**src/rtl/legv8_pkg.sv**
```systemverilog
// LEGv8 shared constants: register/data widths, zero-register index
// and load-size encodings.
package legv8_pkg;

   localparam int DATA_W = 64;
   localparam int ADDR_W = 5;

   localparam logic [4:0] XZR_IDX = 5'd31;

   typedef enum logic [1:0] {
      LD_BYTE   = 2'b00,
      LD_HALF   = 2'b01,
      LD_WORD   = 2'b10,
      LD_DOUBLE = 2'b11
   } ld_size_e;

endpackage

```
**src/rtl/wb_load_align.sv**
```systemverilog
// Load sizing: keeps the low byte/half/word/double of a memory word
// and zero- or sign-extends it to DATA_W.
module wb_load_align
   import legv8_pkg::*;
#(
   parameter int DATA_W = legv8_pkg::DATA_W
) (
   input  logic [DATA_W-1:0] data,
   input  logic [1:0]        size,
   input  logic              sgn,
   output logic [DATA_W-1:0] result
);

   always_comb begin
      result = data;
      unique case (size)
         LD_BYTE:
            result = {{(DATA_W-8){sgn & data[7]}},
                      data[7:0]};
         LD_HALF:
            result = {{(DATA_W-16){sgn & data[15]}},
                      data[15:0]};
         LD_WORD:
            result = {{(DATA_W-32){sgn & data[31]}},
                      data[31:0]};
         LD_DOUBLE:
            result = data;
         default:
            result = data;
      endcase
   end

endmodule

```
**src/rtl/wb_writeback_unit.sv**
```systemverilog
// LEGv8 write-back unit: 2-entry skid queue feeding the register-file
// write port. Define WB_PERF_COUNT_EN to add retire/write counters.
module wb_writeback_unit
   import legv8_pkg::*;
#(
   parameter int DATA_W = legv8_pkg::DATA_W,
   parameter int ADDR_W = legv8_pkg::ADDR_W,
   parameter int DEPTH  = 2
) (
   input  logic              clk,
   input  logic              reset,
   input  logic              in_valid,
   output logic              in_ready,
   input  logic              in_reg_write,
   input  logic              in_mem_to_reg,
   input  logic [ADDR_W-1:0] in_write_reg,
   input  logic [DATA_W-1:0] in_alu_result,
   input  logic [DATA_W-1:0] in_mem_data,
   input  logic [1:0]        in_load_size,
   input  logic              in_load_signed,
   input  logic              wb_stall,
   output logic              REG_WRITE,
   output logic [ADDR_W-1:0] write_reg,
   output logic [DATA_W-1:0] writeData,
   output logic              fwd_valid,
   output logic [ADDR_W-1:0] fwd_reg,
   output logic [DATA_W-1:0] fwd_data,
`ifdef WB_PERF_COUNT_EN
   output logic [63:0]       retire_count,
   output logic [63:0]       write_count,
`endif
   output logic              retired
);

   localparam int PW = $clog2(DEPTH);
   localparam int CW = PW + 1;

   logic [DEPTH-1:0]  q_we;
   logic [ADDR_W-1:0] q_reg  [DEPTH];
   logic [DATA_W-1:0] q_data [DEPTH];

   logic [PW-1:0] wr_ptr;
   logic [PW-1:0] rd_ptr;
   logic [CW-1:0] count;

   logic [DATA_W-1:0] ld_data;
   logic [DATA_W-1:0] in_result;

   logic head_valid;
   logic head_real;
   logic push;
   logic pop;

   wb_load_align #(
      .DATA_W (DATA_W)
   ) u_align (
      .data   (in_mem_data),
      .size   (in_load_size),
      .sgn    (in_load_signed),
      .result (ld_data)
   );

   assign in_result = in_mem_to_reg ? ld_data : in_alu_result;

   assign in_ready   = (count < CW'(DEPTH));
   assign head_valid = (count != '0);
   assign push       = in_valid && in_ready;
   assign pop        = head_valid && !wb_stall;

   // Entries targeting XZR or not writing still drain through the queue.
   assign head_real = head_valid && q_we[rd_ptr] &&
                      (q_reg[rd_ptr] != ADDR_W'(XZR_IDX));

   always_ff @(posedge clk or posedge reset) begin
      if (reset) begin
         wr_ptr <= '0;
         rd_ptr <= '0;
         count  <= '0;
         q_we   <= '0;
         for (int i = 0; i < DEPTH; i++) begin
            q_reg[i]  <= '0;
            q_data[i] <= '0;
         end
      end else begin
         if (push) begin
            q_we[wr_ptr]   <= in_reg_write;
            q_reg[wr_ptr]  <= in_write_reg;
            q_data[wr_ptr] <= in_result;
            wr_ptr         <= wr_ptr + 1'b1;
         end
         if (pop) begin
            rd_ptr <= rd_ptr + 1'b1;
         end
         unique case ({push, pop})
            2'b10:   count <= count + 1'b1;
            2'b01:   count <= count - 1'b1;
            default: count <= count;
         endcase
      end
   end

   always_comb begin
      REG_WRITE = head_real && !wb_stall;
      fwd_valid = head_real;
      retired   = pop;
      write_reg = '0;
      writeData = '0;
      if (head_valid) begin
         write_reg = q_reg[rd_ptr];
         writeData = q_data[rd_ptr];
      end
      fwd_reg  = write_reg;
      fwd_data = writeData;
   end

`ifdef WB_PERF_COUNT_EN
   always_ff @(posedge clk or posedge reset) begin
      if (reset) begin
         retire_count <= '0;
         write_count  <= '0;
      end else begin
         if (pop) begin
            retire_count <= retire_count + 64'd1;
         end
         if (REG_WRITE) begin
            write_count <= write_count + 64'd1;
         end
      end
   end
`endif

endmodule

```
**config.mk**
```make
export PLATFORM = asap7
export DESIGN_NAME = wb_writeback_unit
export DESIGN_NICKNAME = d
export VERILOG_FILES = /design/src/rtl/legv8_pkg.sv /design/src/rtl/wb_load_align.sv /design/src/rtl/wb_writeback_unit.sv
export SDC_FILE = /design/constraint.sdc
export NUM_CORES = 1
export LEC_CHECK = 0
export BUFFER_PORTS_ARGS = -buffer_cell BUFx2_ASAP7_75t_R
export CAP_MARGIN = 20
export CORE_MARGIN = 1.5
export CORE_UTILIZATION = 50
export CORNER = BC
export DETAILED_ROUTE_END_ITERATION = 10
export HOLD_SLACK_MARGIN = 15.0
export PLACE_DENSITY = 0.81
export SLEW_MARGIN = 40
export SYNTH_ARGS = -nofsm -noshare
export SYNTH_HDL_FRONTEND = slang
export SYNTH_HIERARCHICAL = 1
export SYNTH_MINIMUM_KEEP_SIZE = 0
export SYNTH_SLANG_ARGS = --single-unit
```
**constraint.sdc**
```tcl
# times in ps, capacitances in fF
create_clock -name clk -period 645 [get_ports clk]
set_input_delay 0 -clock clk [delete_from_list [all_inputs] [get_ports clk]]
set_output_delay 0 -clock clk [all_outputs]
set_load 2 [all_outputs]
```
**asap7_excerpts/config.mk**
```make
# From asap7/config.mk (excerpt)
# A value set with ?= is a default, which the design's own settings replace.
export DONT_USE_CELLS          = *x1p*_ASAP7* *xp*_ASAP7*
export DONT_USE_CELLS          += SDF* ICG*
export MIN_ROUTING_LAYER       ?= M2
export MIN_CLK_ROUTING_LAYER   ?= M4
export MAX_ROUTING_LAYER       ?= M7
```
**asap7_excerpts/tech.lef**
```lef
# From asap7/lef/asap7_tech_1x_201209.lef (excerpt)
LAYER M1
  TYPE ROUTING ;
  DIRECTION VERTICAL ;
  PITCH 0.036 ;
  WIDTH 0.018 ;
END M1
LAYER M2
  TYPE ROUTING ;
  DIRECTION HORIZONTAL ;
  WIDTH 0.018 ;
  PITCH 0.045 0.036 ;
END M2
LAYER M3
  TYPE ROUTING ;
  DIRECTION VERTICAL ;
  PITCH 0.036 ;
  WIDTH 0.018 ;
END M3
LAYER M4
  TYPE ROUTING ;
  DIRECTION HORIZONTAL ;
  PITCH 0.048 ;
  WIDTH 0.024 ;
END M4
LAYER M5
  TYPE ROUTING ;
  DIRECTION VERTICAL ;
  PITCH 0.048 ;
  WIDTH 0.024 ;
END M5
LAYER M6
  TYPE ROUTING ;
  DIRECTION HORIZONTAL ;
  PITCH 0.064 ;
  WIDTH 0.032 ;
END M6
LAYER M7
  TYPE ROUTING ;
  DIRECTION VERTICAL ;
  PITCH 0.064 ;
  WIDTH 0.032 ;
  TYPE ROUTING ;
  DIRECTION VERTICAL ;
END M7
# From asap7/lef/asap7sc7p5t_28_R_1x_220121a.lef (excerpt)
SITE asap7sc7p5t
  CLASS CORE ;
  SIZE 0.054 BY 0.270 ;
END asap7sc7p5t
```
**asap7_excerpts/setRC.tcl**
```tcl
# From asap7/setRC.tcl (excerpt)
# kohm/um and fF/um, for estimates until the routed wires are extracted.
set_layer_rc -layer M2 -resistance 4.62311E-02 -capacitance 1.84542E-01
set_layer_rc -layer M3 -resistance 3.63251E-02 -capacitance 1.53955E-01
set_layer_rc -layer M4 -resistance 2.03083E-02 -capacitance 1.89434E-01
set_layer_rc -layer M5 -resistance 1.93005E-02 -capacitance 1.71593E-01
set_layer_rc -layer M6 -resistance 1.18619E-02 -capacitance 1.76146E-01
set_layer_rc -layer M7 -resistance 1.25311E-02 -capacitance 1.47030E-01
set_wire_rc -signal -resistance 3.23151E-02 -capacitance 1.73323E-01
set_wire_rc -clock -resistance 5.13971E-02 -capacitance 1.44549E-01
```
**asap7_excerpts/cells.lib**
```liberty
/* Parts of the Liberty data used for synthesis and timing (excerpt, values as in the source). It
   holds, for a selection of cell families, the type with the most instances after synthesis of the
   first run. Some cells of the worst setup path after synthesis of the first run are included. Some
   of that path's arcs have their delay table, with only the index points near the path's slews and
   loads. Where several tables fit an arc's edges, the slowest sets its delay; tables that set no
   delay on this path are left out. All files have the units and conditions of the first. Everything
   else is left out. */
/* asap7/lib/NLDM/asap7sc7p5t_AO_RVT_FF_nldm_211120.lib.gz */
library (asap7sc7p5t_AO_RVT_FF_nldm_211120) {
  delay_model : table_lookup;
  capacitive_load_unit (1,ff);
  leakage_power_unit : "1pW";
  time_unit : "1ps";
  voltage_unit : "1V";
  nom_temperature : 0;
  nom_voltage : 0.77;
  operating_conditions (PVT_0P77V_0C) {
    process : 1;
    temperature : 0;
    voltage : 0.77;
  }
  cell (AO21x1_ASAP7_75t_R) {
    area : 0.08748;
    leakage_power () {
      value : 82.0151;
    }
    pin (Y) {
      direction : output;
      function : "(A1 * A2) + (B)";
      max_capacitance : 46.08;
    }
    pin (A1) {
      direction : input;
      capacitance : 0.620008;
    }
    pin (A2) {
      direction : input;
      capacitance : 0.634173;
    }
    pin (B) {
      direction : input;
      capacitance : 0.634463;
    }
  }
}
/* asap7/lib/NLDM/asap7sc7p5t_INVBUF_RVT_FF_nldm_220122.lib.gz */
library (asap7sc7p5t_INVBUF_RVT_FF_nldm_211120) {
  lu_table_template (delay_template_7x7_x1) {
    variable_1 : input_net_transition;
    variable_2 : total_output_net_capacitance;
  }
  cell (BUFx2_ASAP7_75t_R) {
    area : 0.0729;
    leakage_power () {
      value : 86.9786;
    }
    pin (Y) {
      direction : output;
      function : "A";
      max_capacitance : 92.16;
    }
    pin (A) {
      direction : input;
      capacitance : 0.577042;
    }
  }
  cell (BUFx3_ASAP7_75t_R) {
    area : 0.08748;
    pin (Y) {
      direction : output;
      function : "A";
      max_capacitance : 92.16;
      timing () {
        related_pin : "A";
        timing_sense : positive_unate;
        timing_type : combinational;
        cell_fall (delay_template_7x7_x1) {
          index_1 ("10, 20, 40");
          index_2 ("2.88, 5.76, 11.52");
          values ( \
            "15.4008, 18.1104, 22.91", \
            "18.4813, 21.196, 26.0084", \
            "23.1935, 26.0286, 30.9357" \
          );
        }
      }
    }
    pin (A) {
      direction : input;
      capacitance : 0.693513;
    }
  }
}
/* asap7/lib/NLDM/asap7sc7p5t_OA_RVT_FF_nldm_211120.lib.gz */
library (asap7sc7p5t_OA_RVT_FF_nldm_211120) {
  lu_table_template (delay_template_7x7_x1) {
    variable_1 : input_net_transition;
    variable_2 : total_output_net_capacitance;
  }
  cell (OA211x2_ASAP7_75t_R) {
    area : 0.11664;
    pin (Y) {
      direction : output;
      function : "(A1 * B * C) + (A2 * B * C)";
      max_capacitance : 92.16;
      timing () {
        related_pin : "B";
        timing_sense : positive_unate;
        timing_type : combinational;
        when : "(A1 * A2 * C)";
        cell_fall (delay_template_7x7_x1) {
          index_1 ("10, 20");
          index_2 ("1.44, 2.88");
          values ( \
            "27.1545, 30.0301", \
            "30.2822, 33.1619" \
          );
        }
      }
    }
    pin (A1) {
      direction : input;
      capacitance : 0.541166;
    }
    pin (A2) {
      direction : input;
      capacitance : 0.570419;
    }
    pin (B) {
      direction : input;
      capacitance : 0.437017;
    }
    pin (C) {
      direction : input;
      capacitance : 0.447261;
    }
  }
  cell (OA21x2_ASAP7_75t_R) {
    area : 0.10206;
    leakage_power () {
      value : 118.393;
    }
    pin (Y) {
      direction : output;
      function : "(A1 * B) + (A2 * B)";
      max_capacitance : 92.16;
    }
    pin (A1) {
      direction : input;
      capacitance : 0.618357;
    }
    pin (A2) {
      direction : input;
      capacitance : 0.64849;
    }
    pin (B) {
      direction : input;
      capacitance : 0.636321;
    }
  }
}
/* asap7/lib/NLDM/asap7sc7p5t_SIMPLE_RVT_FF_nldm_211120.lib.gz */
library (asap7sc7p5t_SIMPLE_RVT_FF_nldm_250407) {
  lu_table_template (delay_template_7x7) {
    variable_1 : input_net_transition;
    variable_2 : total_output_net_capacitance;
  }
  cell (NAND2x1_ASAP7_75t_R) {
    area : 0.08748;
    cell_leakage_power : 73.0228;
    leakage_power () {
      value : 73.0228;
    }
    pin (Y) {
      direction : output;
      function : "(!A) + (!B)";
      max_capacitance : 46.08;
    }
    pin (A) {
      direction : input;
      capacitance : 1.07898;
    }
    pin (B) {
      direction : input;
      capacitance : 1.08055;
    }
  }
  cell (NAND2x2_ASAP7_75t_R) {
    area : 0.1458;
    pin (Y) {
      direction : output;
      function : "(!A) + (!B)";
      max_capacitance : 92.16;
      timing () {
        related_pin : "A";
        timing_sense : negative_unate;
        timing_type : combinational;
        cell_fall (delay_template_7x7) {
          index_1 ("10, 20");
          index_2 ("2.88, 5.76");
          values ( \
            "8.15721, 11.1602", \
            "9.50071, 12.9205" \
          );
        }
      }
    }
    pin (A) {
      direction : input;
      capacitance : 2.09909;
    }
    pin (B) {
      direction : input;
      capacitance : 2.22176;
    }
  }
}
/* asap7/lib/NLDM/asap7sc7p5t_SEQ_RVT_FF_nldm_220123.lib */
library (asap7sc7p5t_SEQ_RVT_FF_nldm_220123) {
  lu_table_template (delay_template_7x7) {
    variable_1 : input_net_transition;
    variable_2 : total_output_net_capacitance;
  }
  cell (DFFASRHQNx1_ASAP7_75t_R) {
    area : 0.37908;
    leakage_power () {
      value : 190.671;
    }
    pin (QN) {
      direction : output;
      function : "IQN";
      max_capacitance : 46.08;
      timing () {
        related_pin : "CLK";
        timing_sense : non_unate;
        timing_type : rising_edge;
        cell_rise (delay_template_7x7) {
          index_1 ("5, 10");
          index_2 ("1.44, 2.88, 5.76, 11.52");
          values ( \
            "40.4758, 46.3054, 55.9834, 72.4464", \
            "42.001, 47.8334, 57.5094, 74.0094" \
          );
        }
      }
    }
    pin (CLK) {
      direction : input;
      capacitance : 0.503152;
    }
    pin (D) {
      direction : input;
      capacitance : 0.623429;
    }
    pin (RESETN) {
      direction : input;
      capacitance : 0.802909;
    }
    pin (SETN) {
      direction : input;
      capacitance : 1.16446;
    }
    ff (IQN,IQNN) {
      clear : "!SETN";
      clocked_on : "CLK";
      next_state : "!D";
      preset : "!RESETN";
    }
  }
}
```
The excerpt's cells in the synthesized netlist of the first run

Cells by type:

| cell                          | number | total area (µm²) |
|---|---|---|
| DFFASRHQNx1                   | 144    | 54.588 |
| OA21x2                        | 142    | 14.493 |
| NAND2x1                       | 141    | 12.335 |
| AO21x1                        | 140    | 12.247 |
| BUFx2                         | 129    | 9.404 |
| OA211x2                       | 70     | 8.165 |
| BUFx3                         | 17     | 1.487 |
| NAND2x2                       | 2      | 0.292 |
| types not in the excerpt (24) | 240    | 22.686 |
| total                         | 1025   | 135.696 |

Slew, load and delay along the worst setup path after synthesis of the first run

No wires, ideal clock.

Path type: register to output
Launch clock arrival: 0.0 ps

Arcs:

| cell        | pins      | edges        | slew at the input (ps) | fanout | load (fF) | cell delay (ps) |
|---|---|---|---|---|---|---|
| DFFASRHQNx1 | CLK to QN | rise to rise | 0.0                    | 2      | 3.33      | 46.3 |
| BUFx6f      | A to Y    | rise to rise | 30.0                   | 7      | 9.72      | 20.8 |
| NAND2x2     | A to Y    | rise to fall | 13.7                   | 7      | 4.15      | 10.0 |
| BUFx3       | A to Y    | fall to fall | 19.8                   | 10     | 4.46      | 19.9 |
| BUFx2       | A to Y    | fall to fall | 11.0                   | 10     | 4.30      | 19.4 |
| OA211x2     | B to Y    | fall to fall | 13.8                   | 2      | 2.58      | 30.6 |
| BUFx2       | A to Y    | fall to fall | 14.1                   | 1      | 2.00      | 17.2 |

Data arrival time: 164.3 ps
Required time: 645.0 ps
Path slack: 480.7 ps

==> results of run 1 <==
==> final timing paths <==
check                                             start                 endpoint  slack, ps  cells after the start
max in group asynchronous                         reset   q_data[64]$_DFFE_PP0P_        485                     10
worst max register to register     count[1]$_DFFE_PP0P_  q_data[116]$_DFFE_PP0P_        305                      7
min in group asynchronous                         reset   q_data[33]$_DFFE_PP0P_         27                      8
worst min-delay path                           wb_stall       rd_ptr$_DFFE_PP0P_         16                      7
worst max-delay path               count[1]$_DFFE_PP0P_  q_data[116]$_DFFE_PP0P_        305                      7
worst min register to register  q_data[101]$_DFFE_PP0P_  q_data[101]$_DFFE_PP0P_         49                      2
==> stage by stage <==
stage	cells	instance area (um2)	setup WS, ps	hold slack, ps
4_1_cts	1737	181	317	-34.0
6_report	1998	201	305	15.7
3_5_place_dp	1413	154	331	15.7
3_3_place_gp	1409	153	333	17.6
2_1_floorplan	1168	142	376	2.29
5_1_grt	1998	201	313	15.3
==> layout make-up <==
type	instances	area, um2
Clock buffer	23	4.39
Clock inverter	9	1.25
Fill cell	1077	64.8
Inverter	80	3.59
Multi-Input combinational cell	635	63.6
Sequential cell	144	54.6
Tap cell	120	3.50
Tie cell	144	6.30
Timing Repair Buffer	843	64.0
==> worst max-delay path: stages (launching register included) <==
cell,delay (ps)
DFFASRHQNx1,73
NAND3x2,38
BUFx16f,30
BUFx12f,18
BUFx6f,33
NAND2x1,31
OA21x2,20
BUFx2,13
==> kinds of logic (layout without fill, tap and decap cells) <==
family / Yosys count / in the layout / share of synthesized area (%)
XOR/XNOR: 3 / 3 / 0.355
AND/OR/NAND/NOR: 229 / 229 / 15.2
flip-flops: 144 / 144 / 40.2
buffers and inverters: 245 / 955 / 12.9
AO/OA/AOI/OAI: 403 / 403 / 31.3
other: 1 / 144 / 0.0322
==> placed cells by master (no fill, tap or decap), drive strengths merged, types with 2 or more instances in the layout <==
master,n
AND4,2
TIEHI,144
NAND2,143
AO221,33
INV,87
AO22,15
XNOR2,2
OA211,70
OR3,6
OA21,142
DFFASRHQN,144
AND2,73
BUF,866
CKINVDC,2
AO21,141
==> power by group through the flow <==
| stage | Sequential (mW) | Clock, mW | Combinational, mW |
|---|---|---|---|
| after detailed placement | 0.734 | 0 | 1.53 |
| after CTS | 0.726 | 0.342 | 1.64 |
| after floorplan | 0.722 | 0 | 1.29 |
| after global placement | 0.731 | 0 | 1.51 |
| final | 0.731 | 0.342 | 1.78 |
| after global routing | 0.739 | 0.354 | 1.84 |
==> routing by layer <==
metal | global-route usage (%) | share of wire, %
M7 | 0 | 0
M6 | 0 | 0
M5 | 4.41 | 6.1
M4 | 3.45 | 13
M3 | 22.7 | 52
M2 | 24.5 | 29
==> results.md, run 1 <==
* Worst Setup End Kind: flop
* Final-report max-slew violation count at 0
* Leakage Power at 106 nW
* Placeable core region at 266 um2
* Clk slew on worst S/H paths at 13 ps
* Post-CTS setup buffer count at 0
* Distinct cell type count after synthesis at 32
* Worst-Margin Slew at 183 ps
* Top cell type's share of synthesized area at 40.2%
* Async set or reset register ratio after synthesis at 100%
* Fin util at 75.6%
* WL M3 at 2220 um
* Clock Latency Late Sink at 64 ps
* Vias in the first global route at 10954
* Maximum root-to-sink buffer count at 2
* Crit path DAT at 389 ps
* Synth cell count leaders: 144 x DFFASRHQNx1, 142 x OA21x2, 141 x NAND2x1, 140 x AO21x1, 129 x BUFx2
* Cts repair resizes at 0
* Most common cell in the netlist: DFFASRHQNx1
* Drt drc at 0
* Pwr dens at 14200 mW/mm2
* Register area share after synthesis at 40.2%
* Ys Warns at 33
* Die height at 19.5 um
* H-tree depth at 4
* Switching Fraction at 38.0%
* Port Buffers at 283
* Fin crit period at 340 ps
* Final HPWL DP at 2260 um
* Outcome: finished clean
* Share of post-route cells with drive strength above 1 at 64.1%
* 1st-pass router iterations at 5
* #FFs+latches synth at 144
* First-pass GRT wire length at 5640 um
* RSZ-0062 raised after global routing: false
* Clock skew at 6.53 ps
* Critical Path Source Type: flop
* Avg Cell Area, Syn at 0.132 um2
* Ys flop type: DFFASRHQNx1
* Row cnt at 60
* Clock sinks at 144
* CTS tree: done
* Via count at 13341
* Final Power at 2.85 mW
* Cts bufs inserted at 17
* Crit-path max FO at 85
* Area of the die at 379 um2
* Largest register FFs at 128
* Nets at 2007
* Via-per-instance ratio at 6.68
* Clock power frac at 12.0%
* DRT iter0 DRCs at 312
* Chip Width at 19.5 um
* Total GRT Usage at 11.2%
* Total congestion overflow at 0
* Area contributors post-synth: DFFASRHQNx1 40%, OA21x2 11%, NAND2x1 9.1%
* Area leader, netlist: DFFASRHQNx1
* Maximum vdd drop at 10800 uV
* Number of max-cap violations at 0
* Max-slew headroom at 42.8%
* M4 WL at 554 um
* I/O pin cnt at 284
* Largest net degree at the start of global routing at 143
* Starting Density at 51.0%
* P_int at 1.77 mW
* Syn Std Cell Area at 136 um2
* GPL Wtd Cong at 0.534
* Syn Inst Count at 1025
* Worst Path Required at 694 ps
* Comb power frac at 62.4%
* Setup tns final at 0 ps
* CTS Hold Bufs at 292
* Area Growth Syn to Fin at 48.2%
* Seq pwr share at 25.6%
* FMAX at 2940 MHz
* Hold Path Class: in2reg
* Final WL at 4260 um
* Final Cycle Share at 52.7%
* ANT nets after route at 0
* Final setup vio count at 0
* Number of inserted diodes at 0
* M2 WL at 1230 um
* Sw power at 1.09 mW
* Routed WL per cell at 2.13 um
* Crit path kind: reg2reg
* Clock Root Buffer: BUFx4
* Hold violation count in the final report at 0
(Power assumes the default switching activity.)
==> run 2, diff against run 1 <==
--- a/config.mk
+++ b/config.mk
@@ -5,6 +5,7 @@
 export SDC_FILE = /design/constraint.sdc
 export NUM_CORES = 1
 export LEC_CHECK = 0
+export ABC_AREA = 1
 export BUFFER_PORTS_ARGS = -buffer_cell BUFx2_ASAP7_75t_R
 export CAP_MARGIN = 20
 export CORE_MARGIN = 1.5
@@ -12,7 +13,7 @@
 export CORNER = BC
 export DETAILED_ROUTE_END_ITERATION = 10
 export HOLD_SLACK_MARGIN = 15.0
-export PLACE_DENSITY = 0.81
+export PLACE_DENSITY = 0.8
 export SLEW_MARGIN = 40
 export SYNTH_ARGS = -nofsm -noshare
 export SYNTH_HDL_FRONTEND = slang
==> constraint.sdc (replaced) <==
# times in ps, capacitances in fF
create_clock -name clk -period 340 [get_ports clk]
set_input_delay 0 -clock clk [delete_from_list [all_inputs] [get_ports clk]]
set_output_delay 0 -clock clk [all_outputs]
set_load 2 [all_outputs]
==> run 2 against run 1 <==
Net effect:
- cell count grew 4.7%
- first-iteration DRC count shrank 24%
- worst setup slack lost 280 ps
- critical path type is now reg2out
- sequential power grew 76%
- clock skew shrank 4.3 ps
- core utilization shrank 3.8 points
- clock power grew 89%
- synthesized cell count grew 15%
- flip-flop and latch count is the same
- worst hold slack lost 1.0 ps
- die area grew 4.9%
==> results.md, run 2 <==
* First-pass GRT wire length at 5910 um
* Dpl cell area at 162 um2
* Nets at 2097
* Area leader, netlist: DFFASRHQNx1
* #FFs+latches synth at 144
* Share of post-route cells with drive strength above 1 at 43.9%
* Clock Latency Late Sink at 61 ps
* Crit-path max FO at 42
* Vias in the first global route at 12142
* Register area share after synthesis at 38.0%
* Crit path DAT at 312 ps
* Maximum vdd drop at 8180 uV
* Area Growth Syn to Fin at 41.6%
* Distinct cell type count after synthesis at 22
* DRT iter0 DRCs at 237
* Fin util at 71.9%
* RSZ-0062 raised after global routing: false
* M2 WL at 1220 um
* Clock skew at 2.28 ps
* Leakage Power at 97.4 nW
* Final WL at 4280 um
* Worst Setup End Kind: output pin
* Crit path kind: reg2out
* Outcome: finished clean
* Clock power frac at 13.2%
* Drt drc at 0
* Final setup vio count at 0
* Worst Path Required at 340 ps
* Area contributors post-synth: DFFASRHQNx1 38%, AO21x1 17%, NOR2x1 11%
* Hold violation count in the final report at 0
* 1st-pass router iterations at 4
* Switching Fraction at 42.3%
* Fin crit period at 312 ps
* Critical Path Source Type: flop
* Total congestion overflow at 0
* Number of inserted diodes at 0
* GPL Wtd Cong at 0.558
* Pwr dens at 24100 mW/mm2
* Largest net degree at the start of global routing at 73
* Placeable core region at 283 um2
* Via count at 13749
* Synth cell count leaders: 273 x AO21x1, 174 x NOR2x1, 147 x INVx1, 144 x DFFASRHQNx1, 128 x BUFx2
* Hold Path Class: in2reg
* Port Buffers at 283
* Syn Std Cell Area at 144 um2
* Largest register FFs at 128
* Area of the die at 398 um2
* Top cell type's share of synthesized area at 38.0%
* Most common cell after layout, fill and taps aside: BUFx2
* Max-slew headroom at 39.1%
* Sw power at 2.07 mW
* Number of max-cap violations at 0
* Row cnt at 62
* Avg Cell Area, Syn at 0.122 um2
* ANT nets after route at 0
* Routed WL per cell at 2.04 um
* Seq pwr share at 26.3%
* Commonest non-fill, non-tap cells in the layout: 761 x BUFx2, 273 x AO21x1, 174 x NOR2x1
* Clock Root Buffer: BUFx4
* Syn Inst Count at 1178
* Via-per-instance ratio at 6.57
* Cts repair resizes at 0
* H-tree depth at 4
* P_int at 2.83 mW
* Ys Warns at 33
* I/O pin cnt at 284
* CTS tree: done
* Clk slew on worst S/H paths at 12 ps
* Final Cycle Share at 91.7%
* Total GRT Usage at 11.5%
* Final HPWL DP at 2380 um
* M4 WL at 638 um
* Chip Width at 19.9 um
* FMAX at 3210 MHz
* Maximum root-to-sink buffer count at 2
* Comb power frac at 60.5%
* Cts bufs inserted at 17
* Fillers at 1209
* Worst-Margin Slew at 195 ps
* Async set or reset register ratio after synthesis at 100%
* Finished Cell Area at 203 um2
* Starting Density at 50.8%
* Setup tns final at 0 ps
* Ys flop type: DFFASRHQNx1
* WL M3 at 2230 um
* Final-report max-slew violation count at 0
* Die height at 19.9 um
* Most common cell in the netlist: AO21x1
* Clock sinks at 144
[run 2: cell types whose count changed after synthesis, moves of 69 or more]
| cell | delta |
|---|---|
| AO21x1 | +133 |
| OA21x2 | -135 |
| OA211x2 | -70 |
| NAND2x1 | -78 |
| NOR2x1 | +174 |
| INVx1 | +69 |
[run 2: layout make-up]
type                    instances  area [um2]  area share, %
inverters                     148        6.56           3.23
clock buffers                  23        4.39           2.16
well taps                     124        3.62           1.78
multi-input cells             717        68.5           33.7
tie cells                     144        6.30           3.10
repair buffers                783        58.3           28.7
clock inverters                 9        1.05          0.516
flip-flops and latches        144        54.6           26.9
[run 2: path summary, 6_finish.rpt]
| kind | cells past startpoint | from | slack, ps | end |
|---|---|---|---|---|
| setup / recovery | 5 | count[1]$_DFFE_PP0P_ | 28 | writeData[1] |
| hold / removal | 9 | in_mem_data[39] | 15 | q_data[39]$_DFFE_PP0P_ |
| setup reg to reg | 7 | count[1]$_DFFE_PP0P_ | 75 | q_data[113]$_DFFE_PP0P_ |
| hold reg to reg | 2 | q_reg[5]$_DFFE_PP0P_ | 48 | q_reg[5]$_DFFE_PP0P_ |
| max in group asynchronous | 10 | reset | 235 | q_data[59]$_DFFE_PP0P_ |
| min in group asynchronous | 8 | reset | 22 | q_data[24]$_DFFE_PP0P_ |
[run 2: repair_timing]
action,CTS,global route
setup buffers,0,0
endpoints found under the setup margin,0,0
hold buffers,325,152
endpoints found under the hold margin,207,228
[run 2: worst max-delay path: stages, from the launching register on]
cell,delay (ps)
DFFASRHQNx1,59
AND2x2,67
BUFx3,47
AO21x1,26
AOI21x1,13
BUFx2,22
[run 2: metal layers]
metal / GRT usage, % / up-vias
M7: 0 / -
M6: 0 / 2
M5: 3.40 / 2
M4: 3.52 / 211
M3: 24.9 / 1281
M2: 24.2 / 7170
M1: - / 5083
[run 2: through the flow]
step / worst slack, ps / total power [mW] / hold slack [ps] / cells
CTS: 38.1 / 4.78 / -36.1 / 1938
detailed placement: 103 / 3.89 / 17.8 / 1581
global route: 19.3 / 5.07 / 15.3 / 2092
global placement: 104 / 3.87 / 17.7 / 1581
floorplan: 70.8 / 3.44 / 4.88 / 1321
finish: 28.2 / 4.91 / 14.7 / 2092
[run 2: cells by family (layout without fill, tap and decap cells)]
group / after synthesis / count (layout) / synth area share [%]
AOI/OAI and AO/OA: 409 / 409 / 27.6
and+or+nand+nor: 304 / 304 / 19.5
buffers and inverters: 316 / 963 / 14.3
DFF: 144 / 144 / 38.0
other: 1 / 144 / 0.0305
xor gates and xnor gates: 4 / 4 / 0.447
[run 2: power by group through the flow]
stage               combinational, mW  clock, mW  sequential, mW
finish                           2.97      0.647            1.29
global route                     3.09      0.667            1.30
CTS                              2.85      0.649            1.28
detailed placement               2.60          0            1.30
global placement                 2.58          0            1.29
floorplan                        2.16          0            1.28
==> run 3, diff against run 2 <==
--- a/config.mk
+++ b/config.mk
@@ -13,7 +13,7 @@
 export CORNER = BC
 export DETAILED_ROUTE_END_ITERATION = 10
 export HOLD_SLACK_MARGIN = 15.0
-export PLACE_DENSITY = 0.8
+export PLACE_DENSITY = 0.83
 export SLEW_MARGIN = 40
 export SYNTH_ARGS = -nofsm -noshare
 export SYNTH_HDL_FRONTEND = slang
==> run 3 against run 2 <==
Net effect:
- register-to-register slack better by 20 ps
- first-iteration DRC count up 40%
- sequential power about the same
- core utilization down 0.21 points
- critical endpoint is now fwd_data[12]
==> results.md, run 3 (synthesized netlist as in run 2, its figures left out) <==
* CTS tree: done
* Fin util at 71.6%
* Crit path kind: reg2out
* 1st-pass router iterations at 4
* Hold violation count in the final report at 0
* Drt drc at 0
* Worst Setup End Kind: output pin
* Vias in the first global route at 12280
* Setup WS pre-CTS at 107 ps
* Number of max-cap violations at 0
* Largest register FFs at 128
* H-tree depth at 4
* Maximum vdd drop at 9970 uV
* Number of inserted diodes at 0
* Fin crit period at 311 ps
* Crit path DAT at 311 ps
* Setup tns final at 0 ps
* Pwr dens at 24200 mW/mm2
* Setup ws final at 28.9 ps
* Critical-path cell list: AND2x2, BUFx6f, AO21x1, AOI21x1, BUFx2
* WHS Path Cells at 9
* Crit Reg-Reg Startpoint: count[1]$_DFFE_PP0P_
* Outcome: finished clean
* Maximum root-to-sink buffer count at 2
* ANT nets after route at 0
* Via-per-instance ratio at 6.61
* Largest net degree at the start of global routing at 73
* RSZ-0062 raised after global routing: false
* Final Cycle Share at 91.5%
* Clock sinks at 144
* Share of post-route cells with drive strength above 1 at 43.7%
* Total GRT Usage at 12.1%
* First-pass GRT wire length at 6190 um
* Starting Density at 50.8%
* Cts repair resizes at 0
* Reg2reg end: q_data[120]$_DFFE_PP0P_
* Worst path max stage delay at 62 ps
* Commonest non-fill, non-tap cells in the layout: 757 x BUFx2, 273 x AO21x1, 174 x NOR2x1
* Hold Startpoint: in_mem_data[57]
* Die height at 19.9 um
* Clk slew on worst S/H paths at 13 ps
* DRT iter0 DRCs at 331
* Final-report max-slew violation count at 0
* Cell count of the worst reg-to-reg path at 6
* Worst-Margin Slew at 186 ps
* Clock skew at 4.16 ps
* Clock Root Buffer: BUFx4
* Critical Path Slowest Stage Cell: DFFASRHQNx1
* Flop2flop setup slack at 95 ps
* Port Buffers at 283
* Area of the die at 398 um2
* Final setup vio count at 0
* Crit-path max FO at 38
* Cts bufs inserted at 17
* I/O pin cnt at 284
* Final HPWL DP at 2550 um
* Nets at 2095
* Clock Latency Late Sink at 62 ps
* Routed WL per cell at 2.11 um
* Area Growth Syn to Fin at 41.2%
* Row cnt at 62
* End of the worst hold path: q_data[121]$_DFFE_PP0P_
* Hold Path Class: in2reg
* Total congestion overflow at 0
* Most common cell after layout, fill and taps aside: BUFx2
* Critical Path Source Type: flop
* Placeable core region at 283 um2
* Via count at 13809
* Chip Width at 19.9 um
* Worst Path Required at 340 ps
* Final WL at 4400 um
* GPL Wtd Cong at 0.551
* FMAX at 3210 MHz
* Leakage Power at 97.3 nW
* Max-slew headroom at 42.0%
==> run 3: cell count changes in the layout (fill, tap and decap cells not counted), sizes merged <==
cell     change
BUF          -3
CKINVDC      -1
==> run 3: power breakdown <==
part | leakage, nW | total [mW] | switching [mW] | internal [mW]
registers | 16.5 | 1.29 | 0.211 | 1.08
logic | 76.5 | 3.01 | 1.62 | 1.39
clock network | 4.33 | 0.605 | 0.260 | 0.344
total | 97.3 | 4.90 | 2.09 | 2.81
==> run 3: worst max-delay path: cells and delay by family, from the launching register on <==
| family | cells | cell delay [ps] |
|---|---|---|
| and+or+nand+nor | 1 | 58 |
| buffers and inverters | 2 | 63 |
| AOI/OAI and AO/OA | 2 | 37 |
| DFF | 1 | 62 |
==> run 3: routing by layer <==
layer,wire [um],vias to the layer above,track usage [%],part of all wire [%]
M7,0,-,0,0
M3,2290,1312,26.2,52
M6,0,2,0,0
M4,651,206,3.69,15
M1,-,5077,-,-
M5,220,2,3.23,5.0
M2,1240,7210,25.7,28
==> run 3: timing repair <==
action,CTS,global route
setup buffers,0,0
hold buffers,325,148
endpoints found under the hold margin,288,113
==> run 3: per-stage QoR <==
step	instances	total power [mW]	cell area, um2	hold WS [ps]
finish	2088	4.90	203	13.0
global route	2088	5.05	203	14.8
CTS	1940	4.77	192	-35.4
detailed placement	1585	3.93	163	10.6
global placement	1583	3.90	163	17.8
floorplan	1321	3.44	150	4.88
==> run 3: how the worst max path moves through the flow <==
stage / startpoint / to / slack [ps] / depth (start not counted)
floorplan: reset / count[0]$_DFFE_PP0P_ / 71 / 1
global placement: in_load_size[1] / q_data[51]$_DFFE_PP0P_ / 112 / 11
detailed placement: in_load_size[1] / q_data[51]$_DFFE_PP0P_ / 107 / 11
CTS: count[1]$_DFFE_PP0P_ / fwd_data[63] / 52 / 5
global route: count[1]$_DFFE_PP0P_ / writeData[13] / 18 / 5
finish: count[1]$_DFFE_PP0P_ / fwd_data[12] / 29 / 5
==> run 3: area by class of cell <==
cell class	instances	area, um2
tap	124	3.62
fill	1175	80.2
inverter	148	6.56
clock buffer	22	4.10
sequential	144	54.6
timing repair buffer	781	58.4
clock inverter	8	0.685
tie	144	6.30
multi-input combinational	717	68.5
